### src/rtl/sd_run_controller.sv
// Run sequencer for the coupled sigma-delta network: drives kin, settles, counts ones per channel, hands off results.
// Optional per-channel toggle counters are compiled in with SD_TOGGLE_CNT_EN.
module sd_run_controller #(
  parameter int BITWIDTH = 32,
  parameter int CNTW     = 16
) (
  input  logic                clk,
  input  logic                rst_n,
  input  logic                start,
  input  logic                abort,
  input  logic [BITWIDTH-1:0] k_value,
  input  logic [15:0]         settle_len,
  input  logic [15:0]         window_len,
  input  logic [2:0]          sd_in,
  output logic [BITWIDTH-1:0] kin,
  output logic                busy,
  output logic                res_valid,
  input  logic                res_ready,
  output logic [CNTW-1:0]     ones0,
  output logic [CNTW-1:0]     ones1,
  output logic [CNTW-1:0]     ones2,
`ifdef SD_TOGGLE_CNT_EN
  output logic [CNTW-1:0]     tog0,
  output logic [CNTW-1:0]     tog1,
  output logic [CNTW-1:0]     tog2,
`endif
  output logic [1:0]          fsm_state
);

  // Handshake: a result transfers on a rising edge where res_valid and res_ready are both high;
  // res_ready is ignored while res_valid is low, and res_valid holds until that edge.

  typedef enum logic [1:0] {
    IDLE    = 2'd0,
    SETTLE  = 2'd1,
    MEASURE = 2'd2,
    DONE    = 2'd3
  } state_t;

  state_t            state, state_next;
  logic [15:0]       cnt;
  logic [15:0]       win_q;
  logic [15:0]       win_eff;
  logic [CNTW-1:0]   ones_q [3];

  function automatic logic [CNTW-1:0] sat_inc(input logic [CNTW-1:0] v, input logic b);
    return (b && (v != {CNTW{1'b1}})) ? v + CNTW'(1) : v;
  endfunction

  assign win_eff   = (window_len == 16'd0) ? 16'd1 : window_len;
  assign busy      = (state != IDLE);
  assign res_valid = (state == DONE);
  assign fsm_state = state;
  assign ones0     = ones_q[0];
  assign ones1     = ones_q[1];
  assign ones2     = ones_q[2];

  always_ff @(posedge clk or negedge rst_n) begin
    if (!rst_n) state <= IDLE;
    else        state <= state_next;
  end

  always_comb begin
    state_next = state;
    case (state)
      IDLE:    if (start) state_next = (settle_len != 16'd0) ? SETTLE : MEASURE;
      SETTLE:  if (cnt == 16'd1) state_next = MEASURE;
      MEASURE: if (cnt == 16'd1) state_next = DONE;
      DONE:    if (res_ready) state_next = IDLE;
      default: state_next = IDLE;
    endcase
    if (abort) state_next = IDLE;
  end

  // One down-counter serves both phases; it is reloaded with the window length on leaving SETTLE.
  always_ff @(posedge clk or negedge rst_n) begin
    if (!rst_n) begin
      kin   <= '0;
      cnt   <= '0;
      win_q <= '0;
      for (int i = 0; i < 3; i++) ones_q[i] <= '0;
    end else if (abort) begin
      kin <= '0;
      cnt <= '0;
      for (int i = 0; i < 3; i++) ones_q[i] <= '0;
    end else begin
      case (state)
        IDLE: begin
          for (int i = 0; i < 3; i++) ones_q[i] <= '0;
          if (start) begin
            kin   <= k_value;
            win_q <= win_eff;
            cnt   <= (settle_len != 16'd0) ? settle_len : win_eff;
          end
        end
        SETTLE: cnt <= (cnt == 16'd1) ? win_q : cnt - 16'd1;
        MEASURE: begin
          cnt <= cnt - 16'd1;
          for (int i = 0; i < 3; i++) ones_q[i] <= sat_inc(ones_q[i], sd_in[i]);
        end
        DONE: begin
          if (res_ready) begin
            kin <= '0;
            for (int i = 0; i < 3; i++) ones_q[i] <= '0;
          end
        end
        default: kin <= '0;
      endcase
    end
  end

`ifdef SD_TOGGLE_CNT_EN
  logic [2:0]      sd_prev;
  logic [CNTW-1:0] tog_q [3];
  logic            tog_clr;

  assign tog0    = tog_q[0];
  assign tog1    = tog_q[1];
  assign tog2    = tog_q[2];
  assign tog_clr = abort || (state == IDLE) || ((state == DONE) && res_ready);

  always_ff @(posedge clk or negedge rst_n) begin
    if (!rst_n) begin
      sd_prev <= '0;
      for (int i = 0; i < 3; i++) tog_q[i] <= '0;
    end else begin
      sd_prev <= sd_in;
      if (tog_clr) begin
        for (int i = 0; i < 3; i++) tog_q[i] <= '0;
      end else if (state == MEASURE) begin
        for (int i = 0; i < 3; i++) tog_q[i] <= sat_inc(tog_q[i], sd_in[i] ^ sd_prev[i]);
      end
    end
  end
`endif

endmodule

### config.mk
export PLATFORM = ihp-sg13g2
export DESIGN_NAME = sd_run_controller
export DESIGN_NICKNAME = d
export VERILOG_FILES = /design/src/rtl/sd_run_controller.sv
export SDC_FILE = /design/constraint.sdc
export NUM_CORES = 1
export LEC_CHECK = 0
export BUFFER_PORTS_ARGS = -buffer_cell sg13g2_buf_2
export CORE_MARGIN = 24
export CORE_UTILIZATION = 35
export DETAILED_ROUTE_END_ITERATION = 6
export PLACE_DENSITY = 0.67
export SETUP_SLACK_MARGIN = 0.02
export SLEW_MARGIN = 40
export SYNTH_ARGS = -nofsm -noshare
export SYNTH_HDL_FRONTEND = slang
export SYNTH_SLANG_ARGS = --single-unit
### constraint.sdc
create_clock -name clk -period 1.3 [get_ports clk]
set_input_delay 0.26 -clock clk [delete_from_list [all_inputs] [get_ports clk]]
set_output_delay 0.26 -clock clk [all_outputs]
set_load 0.01 [all_outputs]
# [Word-level counts from Yosys, hierarchy flattened]
# Cells that the tools add are included.
# W data, S select, Z words.
[word_totals] register_bits=114 input_bits=72 out_inout_bits=84 wordCells=66
[classes] add_sub_neg=4 eq_ne=14 n_mux=23 bitwise=1 n_reduce_logical=17
[op_table] op="$pmux W48 S3" n=1
[op_table] op="$mux W16" n=8
[op_table] op="$mux W32" n=3
[op_table] op="$mux W48" n=2
[op_table] op="$pmux W32 S2" n=1
[op_table] op="$add A16 B1 Y16 const B" n=3
[op_table] op="$ne A16 B16 Y1 const B" n=3
[op_table] op="$pmux W16 S3" n=1
[op_table] op="$ne A3 B3 Y1 const B" n=6
[op_table] op="$eq A16 B1 Y1 const B" n=1
[op_table] op="$logic_not A16 Y1" n=1
[op_table] op="$reduce_bool A16 Y1" n=1
[op_table] op="$sub A16 B1 Y16 const B" n=1
[op_table] op="$reduce_and A3 Y1" n=5
[op_table] op="$mux W2" n=6
[op_table] op="$pmux W2 S4" n=1
[op_table] op="$reduce_bool A4 Y1" n=2
[op_table] op="$eq A2 B2 Y1 const B" n=2
[op_table] op="$reduce_and A4 Y1" n=1
[op_table] op="$logic_and A1 B1 Y1" n=3
[op_table] op="$ne A3 B2 Y1 const B" n=1
[op_table] op="$reduce_bool A3 Y1" n=1
[op_table] op="$eq A2 B1 Y1 const B" n=1
[op_table] op="$logic_not A2 Y1" n=1
[op_table] op="3 further kinds" n=3

# [Longest topological paths before layout]
# Gate-level depths: netlist of run 1.
[logic_depth] depth_word=6 ltp_mapped=10 mapped_depth_nobuf=6

# [Worst setup path after synthesis of run 1]
# No wires, ideal clock.
[synth_path] path_kind="register to register" start="reg state[0], in the netlist fsm_state[0]" end="reg win_q[6]" setup_time_ps=122 t_arrival_ps=1186 required_time_ps=1178 slack_ps=-8 stages_incl_launch_ff=10 path_buffers=4 period_less_slack_ps=1308 path_cell_list="dfrbpq_1 > buf_8 > buf_8 > and2_1 > nor2_1 > nand2_1 > nor2_1 > buf_4 > buf_2 > mux2_1"
[synth_via] elab_chain_len=2
[synth_lines] element="from (decl)" line_no="40" source="state_t state, state_next;"
[synth_lines] element="from (signal assigned)" line_no="60" source="else state <= state_next;"
[synth_lines] element="$logic_not A2 Y1" line_no="87" source="case (state)"
[synth_lines] element="$reduce_and A3 Y1 (no source line)"
[synth_lines] element="to (signal assigned)" line_no="92" source="win_q <= win_eff;"
[synth_lines] element="to (decl)" line_no="42" source="logic [15:0] win_q;"
# Every way passes these cells.
# A chain may end at the register's enable or synchronous reset.

# [Final worst setup path of run 1]
[layout_path] start="reg cnt[11]" end="reg cnt[8]"
[layout_via] elab_chain_len=4
[layout_lines] element="from (decl)" line_no="41" source="logic [15:0] cnt;"
[layout_lines] element="from (signal assigned)" line_no="93" source="cnt <= (settle_len != 16'd0) ? settle_len : win_eff;"
[layout_lines] element="from (signal assigned)" line_no="96" source="SETTLE: cnt <= (cnt == 16'd1) ? win_q : cnt - 16'd1;"
[layout_lines] element="from (signal assigned)" line_no="98" source="cnt <= cnt - 16'd1;"
[layout_lines] element="$eq A16 B1 Y1" line_no="96"
[layout_lines] element="$mux W16" line_no="96"
[layout_lines] element="$pmux W16 S3" line_no="87"
[layout_lines] element="$mux W16" line_no="82" source="end else if (abort) begin"
# Every way passes these cells.

==> results of run 1 <==
[final timing paths]
kind,startpoint,to,slack [ns],cells past startpoint
worst min-delay path,k_value[26],kin[26],0.06,3
max in group asynchronous,rst_n,ones0[6],0.57,4
min in group asynchronous,rst_n,win_q[10],0.20,1
worst max register to register,cnt[11],cnt[8],0.02,8
worst min register to register,kin[8],kin[8],0.28,2
worst max-delay path,cnt[11],cnt[8],0.02,8
[sequential cells by signal (all words and copies together) (netlist names)]
name and flops:
cnt 16, fsm_state 2, kin 32, ones0 16
ones1 16, ones2 16, win_q 16
[per-layer routing]
metal / vias up / track usage / wire length, um
Metal5: - / 0 / 0
Metal1: 3349 / - / -
Metal4: 0 / 0 / 887
Metal3: 168 / 0.125 / 13500
Metal2: 2928 / 0.179 / 15000
[power by group]
| part | internal, uW | switching [uW] |
|---|---|---|
| Clock | 3670 | 1480 |
| Combinational | 717 | 790 |
| Sequential | 5290 | 189 |
[final cells by class]
type / instances / area (um2)
Fill cell: 1803 / 15300
Clock buffer: 49 / 1500
Clock inverter: 14 / 76.2
Timing Repair Buffer: 365 / 3330
Inverter: 21 / 114
Sequential cell: 114 / 5590
Multi-Input combinational cell: 525 / 5170
[stage by stage]
step	worst slack [ns]	std cells	total power (uW)
floorplan	0.0246	711	6220
global placement	-0.117	990	6840
detailed placement	-0.0903	994	6860
CTS	0.0140	1061	12000
global route	-0.0289	1088	12600
finish	0.0247	1088	12100
[logic make-up after synthesis]
| group | share of synthesized area |
|---|---|
| simple gates | 0.239 |
| compound gates | 0.174 |
| flops | 0.499 |
| buf+inv | 0.0495 |
| mux | 0.0308 |
| xor+xnor | 0.00649 |
[tightest hold or removal path, cell delays in order]
cell and delay, ns:
buf_2 0.06, nand2_1 0.03, o21ai_1 0.05
[cell usage after synthesis]
cell type  count  area share
nand2_1      116       0.075
dfrbpq_1     114        0.50
o21ai_1      104       0.084
a21oi_1       49       0.040
buf_1         38       0.025
nor2_1        37       0.024
nand3_1       36       0.029
inv_1         21       0.010
and2_1        20       0.016
nor3_1        20       0.016
mux2_1        19       0.031
a22oi_1       17       0.016
nand4_1       17       0.017
a21o_1        16       0.018
nor4_1        12       0.012
nand2b_1      10      0.0081
a221oi_1       9       0.012
and4_1         8       0.010
buf_2          8      0.0065
and3_1         6      0.0068
nor2b_1        6      0.0049
nor4_2         4      0.0078
a21oi_2        3      0.0039
buf_4          3      0.0039
nand3b_1       3      0.0034
xnor2_1        3      0.0039
buf_8          2      0.0042
nand2_2        2      0.0019
nor3_2         2      0.0029
or3_1          2      0.0023
xor2_1         2      0.0026
or2_1          1     0.00081
or2_2          1     0.00097
[what timing repair did]
action | in CTS | in global routing
setup buffers | 4 | 27
gates cloned | 0 | 0
endpoints found under the hold margin | 0 | 0
endpoints found under the setup margin | 52 | 103
pin swaps | 3 | 35
hold buffers | 0 | 0
resized for setup | 4 | 50
==> results_dict.tcl, run 1 <==
set metrics [dict create \
    drt_pass1_iterations 4 \
    synth.cell_area_um2 11200 \
    finalCritPeriodShare 0.981 \
    detail_route.wirelength_um 29400 \
    antennaDiodeCount 0 \
    drt-vias-per-instance 5.92 \
    yosys_register_bits 114 \
    drt_drc_violations_left 0 \
    synthesis.area_per_instance_um2 15.7 \
    finalSetupViolCount 0 \
    power.density_cell_area_nw_per_um2 769 \
    die_w_um 227 \
    maxClockFrequency_mhz 784 \
    timing.critical_path.mode_cell "nor4_2" \
    timing.max_slew.rel_slack 0.880 \
    final_layout_size_suffix_gt1_frac 0.290 \
    worstSetupStartpointType "flip-flop" \
    path_cells "nor4_2, nand4_1, buf_2, buf_1, nor4_2, buf_8, a22oi_1, o21ai_1" \
    report.final.hold_viol_count 0 \
    post_dp_cell_area_um2 13800 \
    finalSetupTns_ns 0 \
    rsz0062_at_grt "true" \
    crit_fanout 6 \
    initial_antenna_violation_count 0 \
    finalWorstPathRequiredPeriod_ns 1.28 \
    tap_cells 0 \
    clock_sink_count 114 \
    worst_ep_arrival_time_ns 1.51 \
    num_vias 6445 \
    design.core.area_um2 31000 \
    ys_types 33 \
    maximum_number_of_pins_on_one_net_before_global_route_repair 17 \
    critPathSlowestCell "dfrbpq_2" \
    cts.reportedPaths.clkPinSlew_ns 0.02 \
    design.final.nets 1148 \
    postLayoutCoreUtil 0.509 \
    drv_slew 0 \
    leakagePower_uw 1.06 \
    die_area_um2 51400 \
    synth_sequential_area_ratio 0.499 \
    most-common-layout-cells "194 x buf_2, 145 x buf_1, 112 x nand2_1" \
    critical_path_required_ns 1.54 \
    detailedPlacementHpwl_um 22500 \
    cts_htree_levels 5 \
    slowest_delay_ns 0.19 \
    drt_initial_violations 283 \
    tightest_slew_ns 0.300 \
    hold-worst-slack_ns 0.0646 \
    port_buffers 155 \
    maxCapViolCount 0 \
    netlist_instances 711 \
    first_global_vias 6560 \
    worst_setup_path_end_kind "flip-flop" \
    floorplan.initialDensity 0.360 \
    grt_util_all_layers 0.0745 \
    area.growth.synth_to_final_pct 41.2 \
    clock-root-buffer "buf_8" \
    clock_tree_from_tritoncts "done" \
    floorplan.rows 46 \
    buffering_stage_count_on_the_worst_path_with_inverters_included 3 \
    gpl_wtd_cong 0.561 \
    die_h_um 227 \
    overflow 0 \
    design.portCount 156 \
    status "finished, violations left" \
    cts_made_buffers 49 \
    grt_first_pass_wirelength_um 44100 \
    clock_latency_ns 0.37 \
    fanout_violations 1 \
    post_syn_nets 783 \
    peakVddDrop_mv 20.6 \
    path_class "reg -> reg" \
    failed_checks "fanout limit" \
    synth_warnings 1 \
    ant_nets 0 \
    stdcell_area_um2 15800 \
    wl_per_cell_um 27.0 \
    critical-path-top-delay-family "simple AND/OR/NAND/NOR gates" \
    worst_hold_path_type "in -> reg" \
    timing.clock.skew_ns 0.00542 \
    layout.cells.most_common "buf_2" \
    clk_path_buf_depth 3 \
]
Note: power is estimated with default switching activity, not from simulation.
==> inputs of run 2 (changes only) <==
--- a/config.mk
+++ b/config.mk
@@ -9,6 +9,7 @@
 export CORE_MARGIN = 24
 export CORE_UTILIZATION = 35
 export DETAILED_ROUTE_END_ITERATION = 6
+export MAX_ROUTING_LAYER = Metal4
 export PLACE_DENSITY = 0.67
 export SETUP_SLACK_MARGIN = 0.02
 export SLEW_MARGIN = 40
==> run 2 against run 1 <==
Against the previous run: the run still ends with fanout limit unresolved; cell area grew 0.12%; sequential cell count unchanged; clock skew up 0.0047 ns.
==> results_dict.tcl, run 2 (synthesis gave the netlist of run 1 again) <==
set metrics [dict create \
    finalSetupViolCount 0 \
    gpl_wtd_cong 0.702 \
    design.core.area_um2 31000 \
    clock_power_share 0.424 \
    power.density_cell_area_nw_per_um2 768 \
    fanout_violations 1 \
    cts_made_buffers 49 \
    tap_cells 0 \
    antennaDiodeCount 0 \
    floorplan.initialDensity 0.360 \
    r2r_end "cnt[8]" \
    min_to "kin[26]" \
    worst_setup_path_end_kind "flip-flop" \
    peakVddDrop_mv 12.7 \
    finalCritPeriodShare 0.976 \
    timing.reg2reg.worst_path_depth 8 \
    die_h_um 227 \
    timing.clock.skew_ns 0.0101 \
    detail_route.wirelength_um 29400 \
    netSwitchingFraction 0.202 \
    cts_htree_levels 5 \
    drt_initial_violations 313 \
    worstSetupStartpointType "flip-flop" \
    report.final.hold_viol_count 0 \
    wl_per_cell_um 27.1 \
    final_layout_size_suffix_gt1_frac 0.287 \
    finalWorstPathRequiredPeriod_ns 1.27 \
    regToRegSetupSlack_ns 0.03 \
    number_of_flip_flops_under_the_largest_register_name 32 \
    internal_power_uw 9680 \
    drv_slew 0 \
    slowest_delay_ns 0.21 \
    registers.top_by_ff_count "kin" \
    drt-vias-per-instance 5.94 \
    rsz0062_at_grt "true" \
    dpl.cell_count 994 \
    drt_drc_violations_left 0 \
    grt_first_pass_wirelength_um 44200 \
    combinational_group_share_of_total_power 0.124 \
    drt_pass1_iterations 5 \
    tightest_slew_ns 0.296 \
    port_buffers 155 \
    die_area_um2 51400 \
    critPathSlowestCell "dfrbpq_1" \
    status "finished, violations left" \
    worst_hold_path_type "in -> reg" \
    maximum_number_of_pins_on_one_net_before_global_route_repair 17 \
    postLayoutCoreUtil 0.509 \
    timing.critical_path.mode_cell "nor4_2" \
    clock_tree_from_tritoncts "done" \
    layout.cells.most_common "buf_2" \
    ant_nets 0 \
    critical_path_required_ns 1.54 \
    path_cells "nor4_2, nand4_1, buf_2, buf_1, nor4_2, buf_8, a22oi_1, o21ai_1" \
    num_vias 6447 \
    maxCapViolCount 0 \
    post_layout_nonfiller_instances 1085 \
    min_delay_path_depth 3 \
    maxClockFrequency_mhz 788 \
    path_class "reg -> reg" \
    share_seq_of_total_power 0.451 \
    power.net_switching_uw 2450 \
    r2r-start "cnt[11]" \
    initial_antenna_violation_count 0 \
    die_w_um 227 \
    worstHoldStart "k_value[26]" \
    setup_slack_ns 0.0316 \
    worst_ep_arrival_time_ns 1.51 \
    crit_fanout 6 \
    grt_util_all_layers 0.103 \
    clock_latency_ns 0.37 \
    timing.max_slew.rel_slack 0.882 \
    first_global_vias 6604 \
    area.growth.synth_to_final_pct 41.3 \
    design.portCount 156 \
    most-common-layout-cells "191 x buf_2, 144 x buf_1, 114 x nand2_1" \
    clock-root-buffer "buf_8" \
    clock_sink_count 114 \
    floorplan.rows 46 \
    failed_checks "fanout limit" \
    clk_path_buf_depth 3 \
    design.final.nets 1145 \
    overflow 0 \
    leakagePower_uw 1.07 \
    cts.reportedPaths.clkPinSlew_ns 0.02 \
    place_worst_setup_slack_ns -0.0903 \
    detailedPlacementHpwl_um 22500 \
]
==> run 2: cell count changes in the layout (fill, tap and decap cells not counted), sizes merged <==
| cell | delta |
|---|---|
| buf | -3 |
==> run 2: power by group through the flow <==
stage / logic [uW] / registers [uW] / clock network (uW)
finish: 1510 / 5480 / 5150
global route: 1660 / 5510 / 5410
CTS: 1370 / 5470 / 5180
detailed placement: 1350 / 5510 / 0
global placement: 1340 / 5500 / 0
floorplan: 761 / 5460 / 0
==> run 2: per-layer routing <==
metal,GRT usage,wire (um),up-vias
Metal1,-,-,3342
Metal2,0.177,15000,2942
Metal3,0.126,13500,163
Metal4,0,934,0
Metal5,-,0,-
==> run 2: area by class of cell <==
cell class | instances | area (um2)
sequential | 114 | 5590
clock inverter | 14 | 76.2
clock buffer | 49 | 1500
inverter | 21 | 114
multi-input combinational | 525 | 5170
fill | 1786 | 15200
timing repair buffer | 362 | 3350
==> run 2: timing repair <==
item / 4_1_cts / 5_1_grt
cloned: 0 / 0
setup endpoints to repair: 52 / 103
setup buffers: 4 / 26
pin swaps: 3 / 33
hold buffers: 0 / 0
resized for setup: 4 / 50
==> run 2: through the flow <==
stage	hold WS (ns)	total power [uW]	setup TNS (ns)	cell area (um2)
finish	0.0608	12100	0	15800
global route	0.0155	12600	-0.276	15800
CTS	0.0314	12000	0	15400
detailed placement	0.277	6860	-1.08	13800
global placement	0.270	6840	-1.15	13700
floorplan	0.287	6220	0	11200
==> run 2: worst max-delay path by stage <==
stage | end | cells past startpoint | slack, ns | from
final | cnt[8] | 8 | 0.03 | cnt[11]
after detailed placement | cnt[4] | 8 | -0.09 | settle_len[0]
after CTS | cnt[10] | 7 | 0.01 | fsm_state[1]
after global placement | cnt[4] | 8 | -0.12 | settle_len[0]
after global routing | win_q[11] | 8 | -0.03 | fsm_state[1]
after floorplan | win_q[6] | 9 | 0.02 | fsm_state[0]
==> run 2: critical path: cells and delay by family, from the launching register on <==
kind,cells,cell delay [ns]
and+or+nand+nor,3,0.43
AOI/OAI and AO/OA,2,0.15
buffers and inverters,3,0.36
DFF,1,0.21
==> inputs of run 3 (changes only) <==
--- a/config.mk
+++ b/config.mk
@@ -9,6 +9,7 @@
 export CORE_MARGIN = 24
 export CORE_UTILIZATION = 35
 export DETAILED_ROUTE_END_ITERATION = 6
+export HOLD_SLACK_MARGIN = 0.1
 export MAX_ROUTING_LAYER = Metal4
 export PLACE_DENSITY = 0.67
 export SETUP_SLACK_MARGIN = 0.02
==> run 3 against run 2 <==
Against the previous run: the run still ends with fanout limit unresolved; sequential cell count is the same; first-iteration DRC count is 3.2% lower; critical path depth up 1; final cell count increased by 4.1%; utilization grew 2.3 points; total power increased by 0.89%; count of clock-buffer cells in the layout unchanged; critical path type unchanged; critical endpoint is now cnt[11].
==> results_dict.tcl, run 3 (synthesis gave the netlist of run 1 again) <==
set metrics [dict create \
    critical_path_required_ns 1.55 \
    design.final.nets 1189 \
    registers.top_by_ff_count "kin" \
    tap_cells 0 \
    die_h_um 227 \
    worst_ep_arrival_time_ns 1.50 \
    postLayoutCoreUtil 0.533 \
    drv_slew 0 \
    failed_checks "fanout limit" \
    min_delay_path_depth 2 \
    area.growth.synth_to_final_pct 47.9 \
    rsz0062_at_grt "true" \
    cts.reportedPaths.clkPinSlew_ns 0.02 \
    design.core.area_um2 31000 \
    detailedPlacementHpwl_um 22500 \
    multiInputGateArea_um2 5170 \
    num_vias 6669 \
    wl_per_cell_um 27.2 \
    hold-worst-slack_ns 0.117 \
    drt_drc_violations_left 0 \
    r2r-start "cnt[1]" \
    gpl_wtd_cong 0.702 \
    clock_tree_from_tritoncts "done" \
    number_of_flip_flops_under_the_largest_register_name 32 \
    grt_util_all_layers 0.108 \
    clock-root-buffer "buf_8" \
    die_area_um2 51400 \
    maxCapViolCount 0 \
    post_layout_nonfiller_instances 1129 \
    clock_sink_count 114 \
    worstSetupStartpointType "flip-flop" \
    report.final.hold_viol_count 0 \
    finalSetupViolCount 0 \
    detail_route.wirelength_um 30700 \
    timing.max_slew.rel_slack 0.881 \
    path_class "reg -> reg" \
    die_w_um 227 \
    finalCritPeriodShare 0.966 \
    timing.reg2reg.worst_path_depth 9 \
    floorplan.initialDensity 0.360 \
    layout.filler_cells 1725 \
    timing.clock.skew_ns 0.0113 \
    status "finished, violations left" \
    port_buffers 155 \
    ant_nets 0 \
    crit_path_start "cnt[1]" \
    setup_slack_ns 0.0438 \
    maximum_number_of_pins_on_one_net_before_global_route_repair 17 \
    worst_hold_path_type "in -> reg" \
    tightest_slew_ns 0.297 \
    initial_antenna_violation_count 0 \
    clk_path_buf_depth 3 \
    antennaDiodeCount 0 \
    drt_pass1_iterations 4 \
    drt-vias-per-instance 5.91 \
    most-common-layout-cells "189 x buf_2, 148 x buf_1, 114 x nand2_1" \
    crit_fanout 4 \
    cts_made_buffers 49 \
    power.density_cell_area_nw_per_um2 740 \
    worstHoldStart "window_len[10]" \
    design_power_total_uw 12200 \
    layout.cells.most_common "buf_2" \
    overflow 0 \
    design.portCount 156 \
    maxClockFrequency_mhz 796 \
    grt_first_pass_wirelength_um 46200 \
    drt_initial_violations 303 \
    cts_htree_levels 5 \
    finalWorstPathRequiredPeriod_ns 1.26 \
    dpl.cell_count 994 \
    floorplan.rows 46 \
    first_global_vias 6776 \
    final_layout_size_suffix_gt1_frac 0.274 \
    place_worst_setup_slack_ns -0.0903 \
    peakVddDrop_mv 12.7 \
    worst_setup_path_end_kind "flip-flop" \
    leakagePower_uw 1.04 \
    fanout_violations 1 \
    regArea_um2 5590 \
    clock_latency_ns 0.37 \
]
run 3: cell types whose count changed in the layout (fill, tap and decap cells not counted), sizes merged:
| cell | before | now |
|---|---|---|
| buf | 411 | 414 |
| dlygate4sd3 | 0 | 41 |
run 3: cell type report:
class,count,area share
Clock buffer,49,0.0910
Timing Repair Buffer,406,0.247
Clock inverter,14,0.00461
Sequential cell,114,0.338
Multi-Input combinational cell,525,0.312
Inverter,21,0.00691
run 3: where the power goes:
group          internal [uW]  switching [uW]  total, uW
clock network           3670            1480       5160
logic                    802             804       1610
registers               5290             192       5480
run 3: metrics by stage:
stage               area, um2  setup TNS [ns]
finish                  16500               0
global route            16500          -0.285
CTS                     16000               0
detailed placement      13800           -1.08
global placement        13700           -1.15
floorplan               11200               0
run 3: timing repair:
action                                  in CTS  in global routing
gates resized for setup                      4                 52
hold buffers                                39                  2
setup buffers                                4                 29
endpoints found under the setup margin      52                103
hold endpoints to repair                    39                  2
pin swaps                                    3                 34
run 3: worst paths after layout:
check                             to  slack (ns)
setup reg to reg             cnt[11]        0.04
hold reg to reg               kin[8]        0.28
setup / recovery             cnt[11]        0.04
max in group asynchronous   ones0[6]        0.59
min in group asynchronous  win_q[10]        0.20
hold / removal             win_q[10]        0.12
run 3: worst max-delay path, stage by stage (launching register included):
cell      delay (ns)
dfrbpq_1        0.18
nor4_2          0.13
buf_2           0.13
nand2_2         0.08
buf_2           0.11
nor3_2          0.15
buf_2           0.13
a21oi_1         0.07
a22oi_1         0.07
a21o_1          0.08
run 3: routing by layer:
metal,track usage,share of wire,routed length (um)
Metal4,0,0.029,886
Metal5,-,0,0
Metal3,0.127,0.44,13700
Metal2,0.192,0.53,16200
